[src/rtl/pattern_detect_if.sv]
// rtl/pattern_detect_if.sv - serial bit stream in, match flag/progress/count out
interface pattern_detect_if #(
  parameter int N     = 3,
  parameter int CNT_W = 8
);
  logic                       in_valid;
  logic                       in_bit;
  logic                       clear;
  logic                       match;
  logic [$clog2(N+1)-1:0]     progress;
  logic [CNT_W-1:0]           match_cnt;

  modport master (
    output in_valid, in_bit, clear,
    input  match, progress, match_cnt
  );

  modport slave (
    input  in_valid, in_bit, clear,
    output match, progress, match_cnt
  );
endinterface

[src/rtl/pattern_detect.sv]
// rtl/pattern_detect.sv - KMP serial pattern detector; match counter enabled by PATTERN_DETECT_MATCH_CNT_EN
module pattern_detect #(
  parameter int             N       = 3,
  parameter logic [N-1:0]   PATTERN = 3'b111,
  parameter int             OVERLAP = 1,
  parameter int             CNT_W   = 8
) (
  input  logic              clk,
  input  logic              rst,
  pattern_detect_if.slave   bus
);

  localparam int PW = $clog2(N+1);
  localparam int NS = 2**PW;

  // Next prefix length after receiving bit b in state p. The received string is
  // the first p pattern bits followed by b; the result is the longest suffix of
  // it (shorter than N) that is also a pattern prefix. A completed match folds
  // back to the longest border, or to 0 when overlaps are not wanted.
  // States outside 0..N-1 map to 0 so stray encodings self-recover.
  function automatic logic [PW-1:0] next_state(input int p, input logic b);
    logic [N-1:0] s;
    int           len;
    int           best;
    logic         ok;
    best = 0;
    s    = '0;
    if (p < N) begin
      len = p + 1;
      for (int i = 0; i < N; i++) begin
        if (i < p)
          s[i] = PATTERN[N-1-i];
        else if (i == p)
          s[i] = b;
      end
      for (int k = 1; k < N; k++) begin
        if (k <= len) begin
          ok = 1'b1;
          for (int j = 0; j < N; j++) begin
            if (j < k) begin
              if (s[len-k+j] != PATTERN[N-1-j])
                ok = 1'b0;
            end
          end
          if (ok)
            best = k;
        end
      end
      if (p == N-1 && b == PATTERN[0] && OVERLAP == 0)
        best = 0;
    end
    return PW'(best);
  endfunction

  logic [PW-1:0] nxt0 [NS];
  logic [PW-1:0] nxt1 [NS];

  for (genvar g = 0; g < NS; g++) begin : g_tbl
    localparam logic [PW-1:0] NX0 = next_state(g, 1'b0);
    localparam logic [PW-1:0] NX1 = next_state(g, 1'b1);
    assign nxt0[g] = NX0;
    assign nxt1[g] = NX1;
  end

  logic [PW-1:0] p_q;
  logic          match_q;
  logic          hit;

  assign hit = bus.in_valid && (p_q == PW'(N-1)) && (bus.in_bit == PATTERN[0]);

  // Prefix state: clear wins over data, stray encodings drop back to 0
  always_ff @(posedge clk or posedge rst) begin
    if (rst)
      p_q <= '0;
    else if (bus.clear)
      p_q <= '0;
    else if (bus.in_valid)
      p_q <= bus.in_bit ? nxt1[p_q] : nxt0[p_q];
    else if (p_q >= PW'(N))
      p_q <= '0;
  end

  // Match flag is a one-cycle registered pulse per completed pattern
  always_ff @(posedge clk or posedge rst) begin
    if (rst)
      match_q <= 1'b0;
    else if (bus.clear)
      match_q <= 1'b0;
    else
      match_q <= hit;
  end

  assign bus.match    = match_q;
  assign bus.progress = p_q;

`ifdef PATTERN_DETECT_MATCH_CNT_EN
  logic [CNT_W-1:0] cnt_q;

  // Saturating match counter, advances on the same edge that raises match
  always_ff @(posedge clk or posedge rst) begin
    if (rst)
      cnt_q <= '0;
    else if (bus.clear)
      cnt_q <= '0;
    else if (hit && cnt_q != '1)
      cnt_q <= cnt_q + 1'b1;
  end

  assign bus.match_cnt = cnt_q;
`else
  assign bus.match_cnt = '0;
`endif

endmodule
[src/flat_wrapper.sv]
// flat-port wrapper written by rule: the top's interface ports become plain ports
module pattern_detect_flat 
#(
  parameter int             N       = 3,
  parameter logic [N-1:0]   PATTERN = 3'b111,
  parameter int             OVERLAP = 1,
  parameter int             CNT_W   = 8
)
  (clk, rst, bus_in_valid, bus_in_bit, bus_clear, bus_match, bus_progress, bus_match_cnt);
  pattern_detect_if #(.N(N), .CNT_W(CNT_W)) bus_i ();
  input  logic clk;
  input  logic rst;
  input wire logic [$bits(bus_i.in_valid)-1:0] bus_in_valid;
  input wire logic [$bits(bus_i.in_bit)-1:0] bus_in_bit;
  input wire logic [$bits(bus_i.clear)-1:0] bus_clear;
  output wire logic [$bits(bus_i.match)-1:0] bus_match;
  output wire logic [$bits(bus_i.progress)-1:0] bus_progress;
  output wire logic [$bits(bus_i.match_cnt)-1:0] bus_match_cnt;
  assign bus_i.in_valid = bus_in_valid;
  assign bus_i.in_bit = bus_in_bit;
  assign bus_i.clear = bus_clear;
  assign bus_match = bus_i.match;
  assign bus_progress = bus_i.progress;
  assign bus_match_cnt = bus_i.match_cnt;
  pattern_detect #(.N(N), .PATTERN(PATTERN), .OVERLAP(OVERLAP), .CNT_W(CNT_W)) u_core (.clk(clk), .rst(rst), .bus(bus_i));
endmodule
[config.mk]
export PLATFORM = asap7
export DESIGN_NAME = pattern_detect_flat
export DESIGN_NICKNAME = d
export VERILOG_FILES = /design/src/rtl/pattern_detect_if.sv /design/src/rtl/pattern_detect.sv /design/src/flat_wrapper.sv
export SDC_FILE = /design/constraint.sdc
export NUM_CORES = 1
export LEC_CHECK = 0
export BUFFER_PORTS_ARGS = -buffer_cell BUFx2_ASAP7_75t_R
export CORE_AREA = 1 1 5.1 5.3
export CORNER = BC
export CTS_CLUSTER_DIAMETER = 50
export DETAILED_ROUTE_END_ITERATION = 10
export DIE_AREA = 0 0 6.1 6.3
export PLACE_DENSITY = 0.41
export SETUP_SLACK_MARGIN = 40.0
export SYNTH_ARGS = -nofsm -noshare
export SYNTH_HDL_FRONTEND = slang
export SYNTH_SLANG_ARGS = --single-unit
[constraint.sdc]
# times in ps, capacitances in fF
create_clock -name clk -period 140 [get_ports clk]
set_input_delay 14 -clock clk [delete_from_list [all_inputs] [get_ports clk]]
set_output_delay 14 -clock clk [all_outputs]
set_load 1 [all_outputs]
After elaboration in Yosys (flattened, before gate mapping)
Index checks and enable logic that the tools add are counted.
{"block": "word_totals", "reg_bits": 3, "input_bits": 5, "output_inout_bits": 11, "word_cells": 20}
{"block": "op_classes", "n_lt_le_gt_ge": 2, "bitwise": 1, "n_reduce_logical": 3, "n_eq_ne": 1, "n_mux": 11}
{"operator": "$mux W2", "n": 8}
{"operator": "$bmux W2 S2", "n": 2}
{"operator": "$ge A3 B3 Y1 const B", "n": 1}
{"operator": "$not A2 Y3", "n": 1}
{"operator": "$reduce_bool A3 Y1", "n": 1}
{"operator": "$eq A2 B2 Y1 const B", "n": 1}
{"operator": "$ge A2 B2 Y1 const B", "n": 1}
{"operator": "$logic_and A1 B1 Y1", "n": 2}
{"operator": "$mux W1", "n": 1}

Longest topological paths before layout
Gate-level depths: netlist (run 1).
{"block": "depth", "ltp_word": 7, "mapped_depth": 3, "depth_no_buf": 3}

Least setup slack after synthesis (run 1)
No wires, ideal clock.
{"block": "synth_timing", "path_kind": "reg-to-reg", "from": "reg u_core.p_q[0], in the netlist u_core.bus.progress[0]", "to": "reg u_core.p_q[1], in the netlist u_core.bus.progress[1]", "setup_time_ps": 14.6, "t_required_ps": 125.4, "t_arrival_ps": 97.4, "synth_period_minus_slack_ps": 112.0, "path_slack_ps": 28.0, "stages_incl_launch_ff": 4, "path_buffers": 0, "path_cell_list": "DFFASRHQNx1 INVx4 AND4x2 OA21x2"}
{"block": "synth_via", "elab_chain_cells": 7, "word_cells_on_any_way": 12, "classes_between": "order compare: 1; mux: 9; bitwise: 1; reduce/logical: 1"}
{"item": "start: declaration", "line_no": "pattern_detect.sv:65", "rtl": "logic [PW-1:0] p_q;"}
{"item": "start signal: assignment", "line_no": "pattern_detect.sv:78", "rtl": "p_q <= bus.in_bit ? nxt1[p_q] : nxt0[p_q];"}
{"item": "$not A2 Y3 (not written as such)", "line_no": "pattern_detect.sv:78"}
{"item": "$bmux W2 S2", "line_no": "pattern_detect.sv:78"}
{"item": "$mux W2 (not written as such) (2 in series)", "line_no": "pattern_detect.sv:78"}
{"item": "$mux W2", "line_no": "pattern_detect.sv:78"}
{"item": "$mux W2", "line_no": "pattern_detect.sv:77", "rtl": "else if (bus.in_valid)"}
{"item": "$mux W2", "line_no": "pattern_detect.sv:75", "rtl": "else if (bus.clear)"}
Several ways; a longest one is shown, not always the timed one. The select of a mux whose other input is x is not followed.
A chain may end at the register's enable or synchronous reset.

Worst setup path in the final report (run 1)
Same ends and word-level chain as after synthesis.

==> impl_metrics.tcl, run 1 <==
set metrics [dict create \
    slew_violations 0 \
    drt-initial-drc-count 0 \
    drtPass1Iterations 1 \
    grtUsageTotal_pct 1.98 \
    avgSynthCellArea_sq_um 0.112 \
    final-setup-viol-count 0 \
    dp_hpwl_um 45.4 \
    ys_seq_area_share_pct 39.2 \
    cts_sinks 3 \
    hp-class "input pin to asynchronous set/reset pin" \
    ys_seq_elements 3 \
    clockRootBuffer "BUFx2" \
    grt_max_degree 6 \
    syn_area_sq_um 2.90 \
    fin_crit_sh_pct 82.0 \
    hold_violations 0 \
    status "complete, no violations" \
    clk_pin_slew_ps 7 \
    num_antenna_cells 0 \
    wl_m2_um 15 \
    slowest_stage "DFFASRHQNx1" \
    crit_buf_inv 1 \
    die_area_sq_um 38.4 \
    worst-path-max-fanout 4 \
    totalWireLength_um 51 \
    syn_to_final_growth_pct 56.8 \
    synth_cell_types 12 \
    initial_core_util_pct 17.7 \
    rr_startpoint "u_core.bus.progress[0]" \
    clk_path_buf_depth 2 \
    port_buffers 7 \
    critical_path_required_ps 151 \
    r2r-end "u_core.bus.progress[1]" \
    irDropWorstVdd_mv 3.07 \
    critPathKind "register to register" \
    gp_congestion 0.470 \
    power_density_nw_per_um2 20100 \
    crit_arrival_ps 126 \
    wl_per_cell_um 0.739 \
    stdcell_count 69 \
    reg2regPathDepth 3 \
    yosysWarnings 1 \
    die_w_um 6.10 \
    start_kind "register" \
    regToRegSetupSlack_ps 25 \
    grt_pass1_wl_um 85 \
    max_stage_delay_ps 50 \
    dp.cells 64 \
    wl_m4_um 12 \
    tns_ps 0 \
    dieHeight_um 6.30 \
    max_freq_ghz 8.71 \
    syn_inst 26 \
    rsz0062_at_grt "yes" \
    boundaryPins 16 \
    cts_setup_buffers 0 \
    htreeDepth 1 \
    leakage_nw 1.83 \
    row_count 15 \
    overflow 0 \
    total_power_uw 91.4 \
    fin_util_pct 27.7 \
    grt_pass1_vias 245 \
    endpoint_kind "register" \
    worst_slew_pin_slew_ps 36.7 \
    via_count 212 \
    path_cells "INVx4 > AND4x2 > OA21x2" \
    cts_tree "done" \
    clock_latency_ps 25 \
    path_delay_family "flip-flops" \
    drc 0 \
    crit_start "u_core.bus.progress[0]" \
    cts-buffers-inserted 3 \
    via_per_inst 3.07 \
    period_minus_slack_ps 115 \
    routed-wl-m3_um 17 \
    fin_nets 45 \
    final_layout_size_suffix_gt1_share_pct 46.2 \
    finalClockSkew_ps 0.747 \
    maxSlewHeadroom_pct 88.5 \
    core_area_sq_um 16.4 \
    antenna_left 0 \
    maxCapViolations 0 \
]
-- where the power goes --
part	total (mW)	internal, mW	switching, mW
registers	0.0223	0.0207	0.00159
clock network	0.0537	0.0372	0.0165
logic	0.0154	0.00716	0.00823
total	0.0914	0.0651	0.0263
-- cell families after synthesis --
family,after synthesis,share of synthesized area (%)
DFF,3,39.2
AOI/OAI and AO/OA,3,10.6
buffers and inverters,14,32.2
and+or+nand+nor,4,15.1
other,2,3.02
-- metal layers --
metal	share of wire (%)	vias up	global-route usage, %
M7	0	-	0
M6	0	0	0
M5	9.8	0	1.41
M4	24	10	3.67
M3	33	21	2.60
M2	29	94	2.67
M1	-	87	-
-- worst max-delay path by stage --
| stage | depth (start not counted) | to | slack [ps] |
|---|---|---|---|
| finish | 3 | u_core.bus.progress[1] | 25 |
| global route | 3 | u_core.bus.progress[1] | 23 |
| detailed placement | 3 | u_core.bus.progress[1] | 27 |
| floorplan | 3 | u_core.bus.progress[1] | 28 |
| CTS | 3 | u_core.bus.progress[1] | 25 |
| global placement | 3 | u_core.bus.progress[1] | 26 |
-- timing repair --
item / CTS / global route
endpoints found under the hold margin: 3 / 0
endpoints found under the setup margin: 5 / 5
cloned: 0 / 0
gates resized for setup: 3 / 0
pin swaps: 1 / 0
hold buffers: 1 / 0
-- registers in the layout, summed over array words and instances, names as in the netlist --
name	count
u_core.bus.match	1
u_core.bus.progress	2
-- layout make-up --
class / count / area [sq um]
fill: 90 / 11.9
sequential: 3 / 1.14
tap: 30 / 0.875
multi-input combinational: 7 / 0.744
timing repair buffer: 8 / 0.671
tie: 11 / 0.481
inverter: 6 / 0.350
clock buffer: 4 / 0.292
-- stage by stage --
step | setup WS, ps | cell area (sq um) | hold WS (ps)
final | 25.1 | 4.55 | 1.74
after global placement | 25.7 | 4.10 | 20.7
after floorplan | 28.0 | 3.30 | 4.72
after detailed placement | 26.6 | 4.10 | 20.7
after global routing | 23.2 | 4.55 | 1.54
after CTS | 24.9 | 4.55 | 1.62
-- synthesized netlist by cell type --
cell / n / area share [%]
AND4x2: 2 / 8.0
INVx4: 2 / 6.0
TIEHIx1: 1 / 1.5
DFFASRHQNx1: 3 / 39
OA211x2: 1 / 4.0
OA21x2: 1 / 3.5
TIELOx1: 1 / 1.5
NAND2x1: 1 / 3.0
BUFx2: 8 / 20
AO21x1: 1 / 3.0
INVx1: 4 / 6.0
AND5x1: 1 / 4.0
-- tightest hold or removal path: stages --
cell   delay (ps)
BUFx2          10
BUFx2          12
INVx1          10
-- layout by cell type, fill, tap and decap left out, drive strengths merged --
cell,count
BUF,12
TIELO,8
INV,6
DFFASRHQN,3
TIEHI,3
AND4,2
AO21,1
NAND2,1
OA211,1
OA21,1
AND5,1
Power figures use the tool's default switching activity.
==> run 2, diff against run 1 <==
--- a/config.mk
+++ b/config.mk
@@ -11,7 +11,7 @@
 export CTS_CLUSTER_DIAMETER = 50
 export DETAILED_ROUTE_END_ITERATION = 10
 export DIE_AREA = 0 0 6.1 6.3
-export PLACE_DENSITY = 0.41
+export PLACE_DENSITY = 0.42
 export SETUP_SLACK_MARGIN = 40.0
 export SYNTH_ARGS = -nofsm -noshare
 export SYNTH_HDL_FRONTEND = slang
==> constraint.sdc (replaced) <==
# times in ps, capacitances in fF
create_clock -name clk -period 100 [get_ports clk]
set_input_delay 10 -clock clk [delete_from_list [all_inputs] [get_ports clk]]
set_output_delay 10 -clock clk [all_outputs]
set_load 1 [all_outputs]
==> run 2 against run 1 <==
  * The run now ends with negative setup slack unresolved
  * Worst hold slack gained 1.2 ps
  * Register-to-register slack got worse by 40 ps
  * Power grew 41%
  * Final area increased by 1.6%
  * Utilization grew 0.44 points
  * Sequential cell count unchanged
  * Via count up 6.1%
  * Clock skew rose by 0.068 ps
  * Critical path depth unchanged
==> impl_metrics.tcl, run 2 (synthesis results as in run 1) <==
set metrics [dict create \
    leakage_nw 1.88 \
    routed-wl-m3_um 20 \
    post-route-cell-area_sq_um 4.62 \
    hold_violations 0 \
    grt_max_degree 6 \
    p_sw_share_pct 29.1 \
    maxSlewHeadroom_pct 88.6 \
    largest_reg_flops 2 \
    cts_sinks 3 \
    hp-class "input pin to register" \
    dieHeight_um 6.30 \
    syn_to_final_growth_pct 59.3 \
    p_int_uw 91.4 \
    fin_nets 46 \
    irDropWorstVdd_mv 6.12 \
    via_count 225 \
    final-setup-viol-count 5 \
    finalClockSkew_ps 0.815 \
    post_dp_cell_area_sq_um 4.10 \
    core_area_sq_um 16.4 \
    num_antenna_cells 0 \
    fin_ws_ps -15.0 \
    clockRootBuffer "BUFx2" \
    combPwrFrac_pct 17.0 \
    slew_violations 0 \
    rsz0062_at_grt "yes" \
    switchingPower_uw 37.6 \
    critical_path_required_ps 111 \
    drt-initial-drc-count 2 \
    die_w_um 6.10 \
    slowest_stage "DFFASRHQNx1" \
    via_per_inst 3.21 \
    gp_congestion 0.460 \
    start_kind "register" \
    final_layout_size_suffix_gt1_share_pct 47.5 \
    antenna_left 0 \
    grt_pass1_wl_um 86 \
    boundaryPins 16 \
    wl_per_cell_um 0.771 \
    status "finished with violations" \
    grt_pass1_vias 254 \
    max_stage_delay_ps 51 \
    fin_hold_ws_ps 2.94 \
    cts-buffers-inserted 3 \
    violations "negative setup slack" \
    maxCapViolations 0 \
    period_minus_slack_ps 115 \
    power_density_nw_per_um2 27900 \
    clk_path_buf_depth 2 \
    drc 0 \
    cts_setup_buffers 0 \
    worst-path-max-fanout 4 \
    die_area_sq_um 38.4 \
    fin_crit_sh_pct 115 \
    wl_m4_um 10 \
    worst_slew_pin_slew_ps 36.5 \
    row_count 15 \
    port_buffers 7 \
    totalWireLength_um 54 \
    stdcell_count 70 \
    dp.cells 64 \
    initial_core_util_pct 17.7 \
    clk_pin_slew_ps 7 \
    endpoint_kind "register" \
    overflow 0 \
    path_cells "INVx4 > AND4x2 > OA21x2" \
    layout_common_cells "BUFx2 (11), TIELOx1 (8), INVx1 (4)" \
    clkPwrFrac_pct 58.8 \
    htreeDepth 1 \
    drtPass1Iterations 2 \
    clock_latency_ps 25 \
    final_common_cell "BUFx2" \
    crit_arrival_ps 126 \
    wl_m2_um 16 \
    critPathKind "register to register" \
    dp_hpwl_um 47.3 \
    pwr-share-seq_pct 24.2 \
    max_freq_ghz 8.70 \
    cts_tree "done" \
    grtUsageTotal_pct 1.96 \
]
run 2: changes by cell type in the layout (fill, tap and decap cells not counted):
cell,previous run,this run
BUFx2,10,11
run 2: path summary, 6_finish.rpt:
check / from / end / slack (ps) / cells after the start
setup reg to reg: u_core.bus.progress[0] / u_core.bus.progress[1] / -15 / 3
hold reg to reg: u_core.bus.progress[1] / u_core.bus.progress[0] / 55 / 1
hold / removal: bus_clear / u_core.bus.progress[1] / 3 / 3
min in group asynchronous: rst / u_core.bus.match / 9 / 4
max in group asynchronous: rst / u_core.bus.progress[1] / 80 / 4
setup / recovery: u_core.bus.progress[0] / u_core.bus.progress[1] / -15 / 3
run 2: power groups by stage:
stage / clock [mW] / combinational [mW] / sequential [mW]
after floorplan: 0 / 0.0188 / 0.0315
after global placement: 0 / 0.0196 / 0.0317
after detailed placement: 0 / 0.0194 / 0.0316
after CTS: 0.0770 / 0.0218 / 0.0312
after global routing: 0.0802 / 0.0234 / 0.0313
final: 0.0758 / 0.0220 / 0.0312
run 2: critical path: cells and delay by family (launching register included):
| family | cells | cell delay, ps |
|---|---|---|
| buffers and inverters | 1 | 10 |
| and+or+nand+nor | 1 | 24 |
| DFF | 1 | 51 |
| AOI/OAI and AO/OA | 1 | 15 |
run 2: final cells by class:
type | instances | area (sq um)
Fill cell | 98 | 11.8
Sequential cell | 3 | 1.14
Tap cell | 30 | 0.875
Clock buffer | 4 | 0.292
Inverter | 6 | 0.350
Multi-Input combinational cell | 7 | 0.744
Timing Repair Buffer | 9 | 0.744
Tie cell | 11 | 0.481
run 2: routing by layer:
layer / part of all wire (%) / global-route usage [%] / vias up
M6: 0 / 0 / 0
M3: 37 / 2.77 / 24
M7: 0 / 0 / -
M5: 11 / 1.31 / 0
M4: 19 / 3.44 / 9
M1: - / - / 89
M2: 30 / 2.67 / 103
run 2: stage by stage:
| step | setup TNS (ps) | utilization, % | worst slack (ps) | total power [mW] |
|---|---|---|---|---|
| global route | -62.3 | 28.2 | -16.8 | 0.135 |
| detailed placement | -27.6 | 25.0 | -13.8 | 0.0511 |
| CTS | -52.8 | 28.2 | -15.3 | 0.130 |
| finish | -51.6 | 28.2 | -15.0 | 0.129 |
| floorplan | -20.4 | - | -12.0 | 0.0502 |
| global placement | -28.9 | 25.0 | -14.5 | 0.0512 |
run 2: repair_timing:
item,4_1_cts,5_1_grt
pin swaps,1,0
hold endpoints to repair,3,0
setup endpoints to repair,6,6
hold buffers,2,0
resized for setup,3,0
==> run 3, diff against run 2 <==
--- a/config.mk
+++ b/config.mk
@@ -12,7 +12,7 @@
 export DETAILED_ROUTE_END_ITERATION = 10
 export DIE_AREA = 0 0 6.1 6.3
 export PLACE_DENSITY = 0.42
-export SETUP_SLACK_MARGIN = 40.0
+export SLEW_MARGIN = 20
 export SYNTH_ARGS = -nofsm -noshare
 export SYNTH_HDL_FRONTEND = slang
 export SYNTH_SLANG_ARGS = --single-unit
==> run 3 against run 2 <==
  * The run still ends with negative setup slack unresolved
  * Register-to-register slack is essentially flat
  * First-iteration DRC count is the same
  * Non-clock buffer count is the same
  * Largest cell class unchanged
  * Largest power group unchanged
  * Highest routed layer unchanged
==> impl_metrics.tcl, run 3 (synthesis results as in run 1) <==
set metrics [dict create \
    status "finished with violations" \
    violations "negative setup slack" \
    fin_crit_sh_pct 115 \
    ff_latch_area_sq_um 1.14 \
    clockRootBuffer "BUFx2" \
    initial_core_util_pct 17.7 \
    multi_input_area_sq_um 0.744 \
    grt_pass1_vias 254 \
    rsz0062_at_grt "yes" \
    endpoint_kind "register" \
    pwr-share-seq_pct 24.2 \
    overflow 0 \
    totalWireLength_um 54 \
    holdPathStages 3 \
    num_antenna_cells 0 \
    regToRegSetupSlack_ps -15 \
    crit_arrival_ps 126 \
    leakage_nw 1.85 \
    fillers 99 \
    final-setup-viol-count 5 \
    pre_cts_slack_ps -13.8 \
    row_count 15 \
    hold_path_startpoint "bus_clear" \
    cts-buffers-inserted 3 \
    cts_sinks 3 \
    critical_path_required_ps 111 \
    grt_pass1_wl_um 86 \
    maxCapViolations 0 \
    rr_startpoint "u_core.bus.progress[0]" \
    maxSlewHeadroom_pct 88.6 \
    core_area_sq_um 16.4 \
    syn_to_final_growth_pct 58.8 \
    period_minus_slack_ps 115 \
    drt-initial-drc-count 2 \
    worst-path-max-fanout 4 \
    cts_setup_buffers 0 \
    htreeDepth 1 \
    layout_common_cells "BUFx2 (12), TIELOx1 (8), INVx1 (4)" \
    wl_per_cell_um 0.771 \
    boundaryPins 16 \
    via_per_inst 3.21 \
    dp.cells 64 \
    drc 0 \
    fin_ws_ps -15.0 \
    start_kind "register" \
    stdcell_count 70 \
    fin_nets 46 \
    dp_hpwl_um 47.3 \
    port_buffers 7 \
    final_common_cell "BUFx2" \
    drtPass1Iterations 2 \
    hold_violations 0 \
    slew_violations 0 \
    p_int_uw 91.4 \
    reg2regPathDepth 3 \
    final_layout_size_suffix_gt1_share_pct 47.5 \
    dieHeight_um 6.30 \
    grt_max_degree 6 \
    power_density_nw_per_um2 28000 \
    clkPwrFrac_pct 58.8 \
    clock_latency_ps 25 \
    worst_slew_pin_slew_ps 36.5 \
    r2r-end "u_core.bus.progress[1]" \
    clk_path_buf_depth 2 \
    whs_endpoint "u_core.bus.progress[1]" \
    die_area_sq_um 38.4 \
    fin_util_pct 28.1 \
    die_w_um 6.10 \
    antenna_left 0 \
    hp-class "input pin to register" \
    via_count 225 \
    largest_reg_flops 2 \
    gp_congestion 0.460 \
    cts_tree "done" \
    fin_hold_ws_ps 2.94 \
    combPwrFrac_pct 17.0 \
    switchingPower_uw 37.6 \
    max_freq_ghz 8.70 \
    critPathKind "register to register" \
    grtUsageTotal_pct 1.96 \
    irDropWorstVdd_mv 6.12 \
    finalClockSkew_ps 0.815 \
    p_sw_share_pct 29.1 \
    clk_pin_slew_ps 7 \
    tns_ps -51.6 \
]
-- run 3: cell count changes in the layout (fill, tap and decap cells not counted) --
cell	previous run	this run
BUFx3	1	0
BUFx2	11	12
-- run 3: how the worst max path moves through the flow --
stage / start / endpoint / slack (ps) / cells past startpoint
after floorplan: u_core.bus.progress[0] / u_core.bus.progress[1] / -12 / 3
after global placement: u_core.bus.progress[0] / u_core.bus.progress[1] / -15 / 3
after detailed placement: u_core.bus.progress[0] / u_core.bus.progress[1] / -14 / 3
after CTS: u_core.bus.progress[0] / u_core.bus.progress[1] / -15 / 3
after global routing: u_core.bus.progress[0] / u_core.bus.progress[1] / -17 / 3
final: u_core.bus.progress[0] / u_core.bus.progress[1] / -15 / 3
-- run 3: repair_timing --
action / CTS / global route
setup endpoints to repair: 5 / 5
hold buffers: 2 / 0
hold endpoints to repair: 3 / 0
pin swaps: 1 / 0
resized for setup: 2 / 0
-- run 3: layout make-up --
cell class                      count  share of cell area (%)
Inverter                            6                    7.59
Tie cell                           11                    10.4
Sequential cell                     3                    24.7
Clock buffer                        4                    6.33
Timing Repair Buffer                9                    15.8
Tap cell                           30                    19.0
Multi-Input combinational cell      7                    16.1
-- run 3: layer usage --
metal / up-vias / track usage, % / wire (um)
M1: 89 / - / -
M2: 103 / 2.67 / 16
M3: 24 / 2.77 / 20
M4: 9 / 3.44 / 10
M5: 0 / 1.31 / 6
M6: 0 / 0 / 0
M7: - / 0 / 0
-- run 3: power groups by stage --
stage	clock (mW)	sequential, mW	combinational (mW)
after floorplan	0	0.0315	0.0188
after global placement	0	0.0317	0.0196
after detailed placement	0	0.0316	0.0194
after CTS	0.0770	0.0312	0.0218
after global routing	0.0802	0.0313	0.0234
final	0.0758	0.0312	0.0219
-- run 3: critical path: stages, from the launching register on --
cell,delay [ps]
DFFASRHQNx1,51
INVx4,10
AND4x2,24
OA21x2,15
-- run 3: per-stage QoR --
| stage | area (sq um) | power, mW |
|---|---|---|
| after detailed placement | 4.10 | 0.0511 |
| final | 4.61 | 0.129 |
| after CTS | 4.61 | 0.130 |
| after floorplan | 3.30 | 0.0502 |
| after global placement | 4.10 | 0.0512 |
| after global routing | 4.61 | 0.135 |
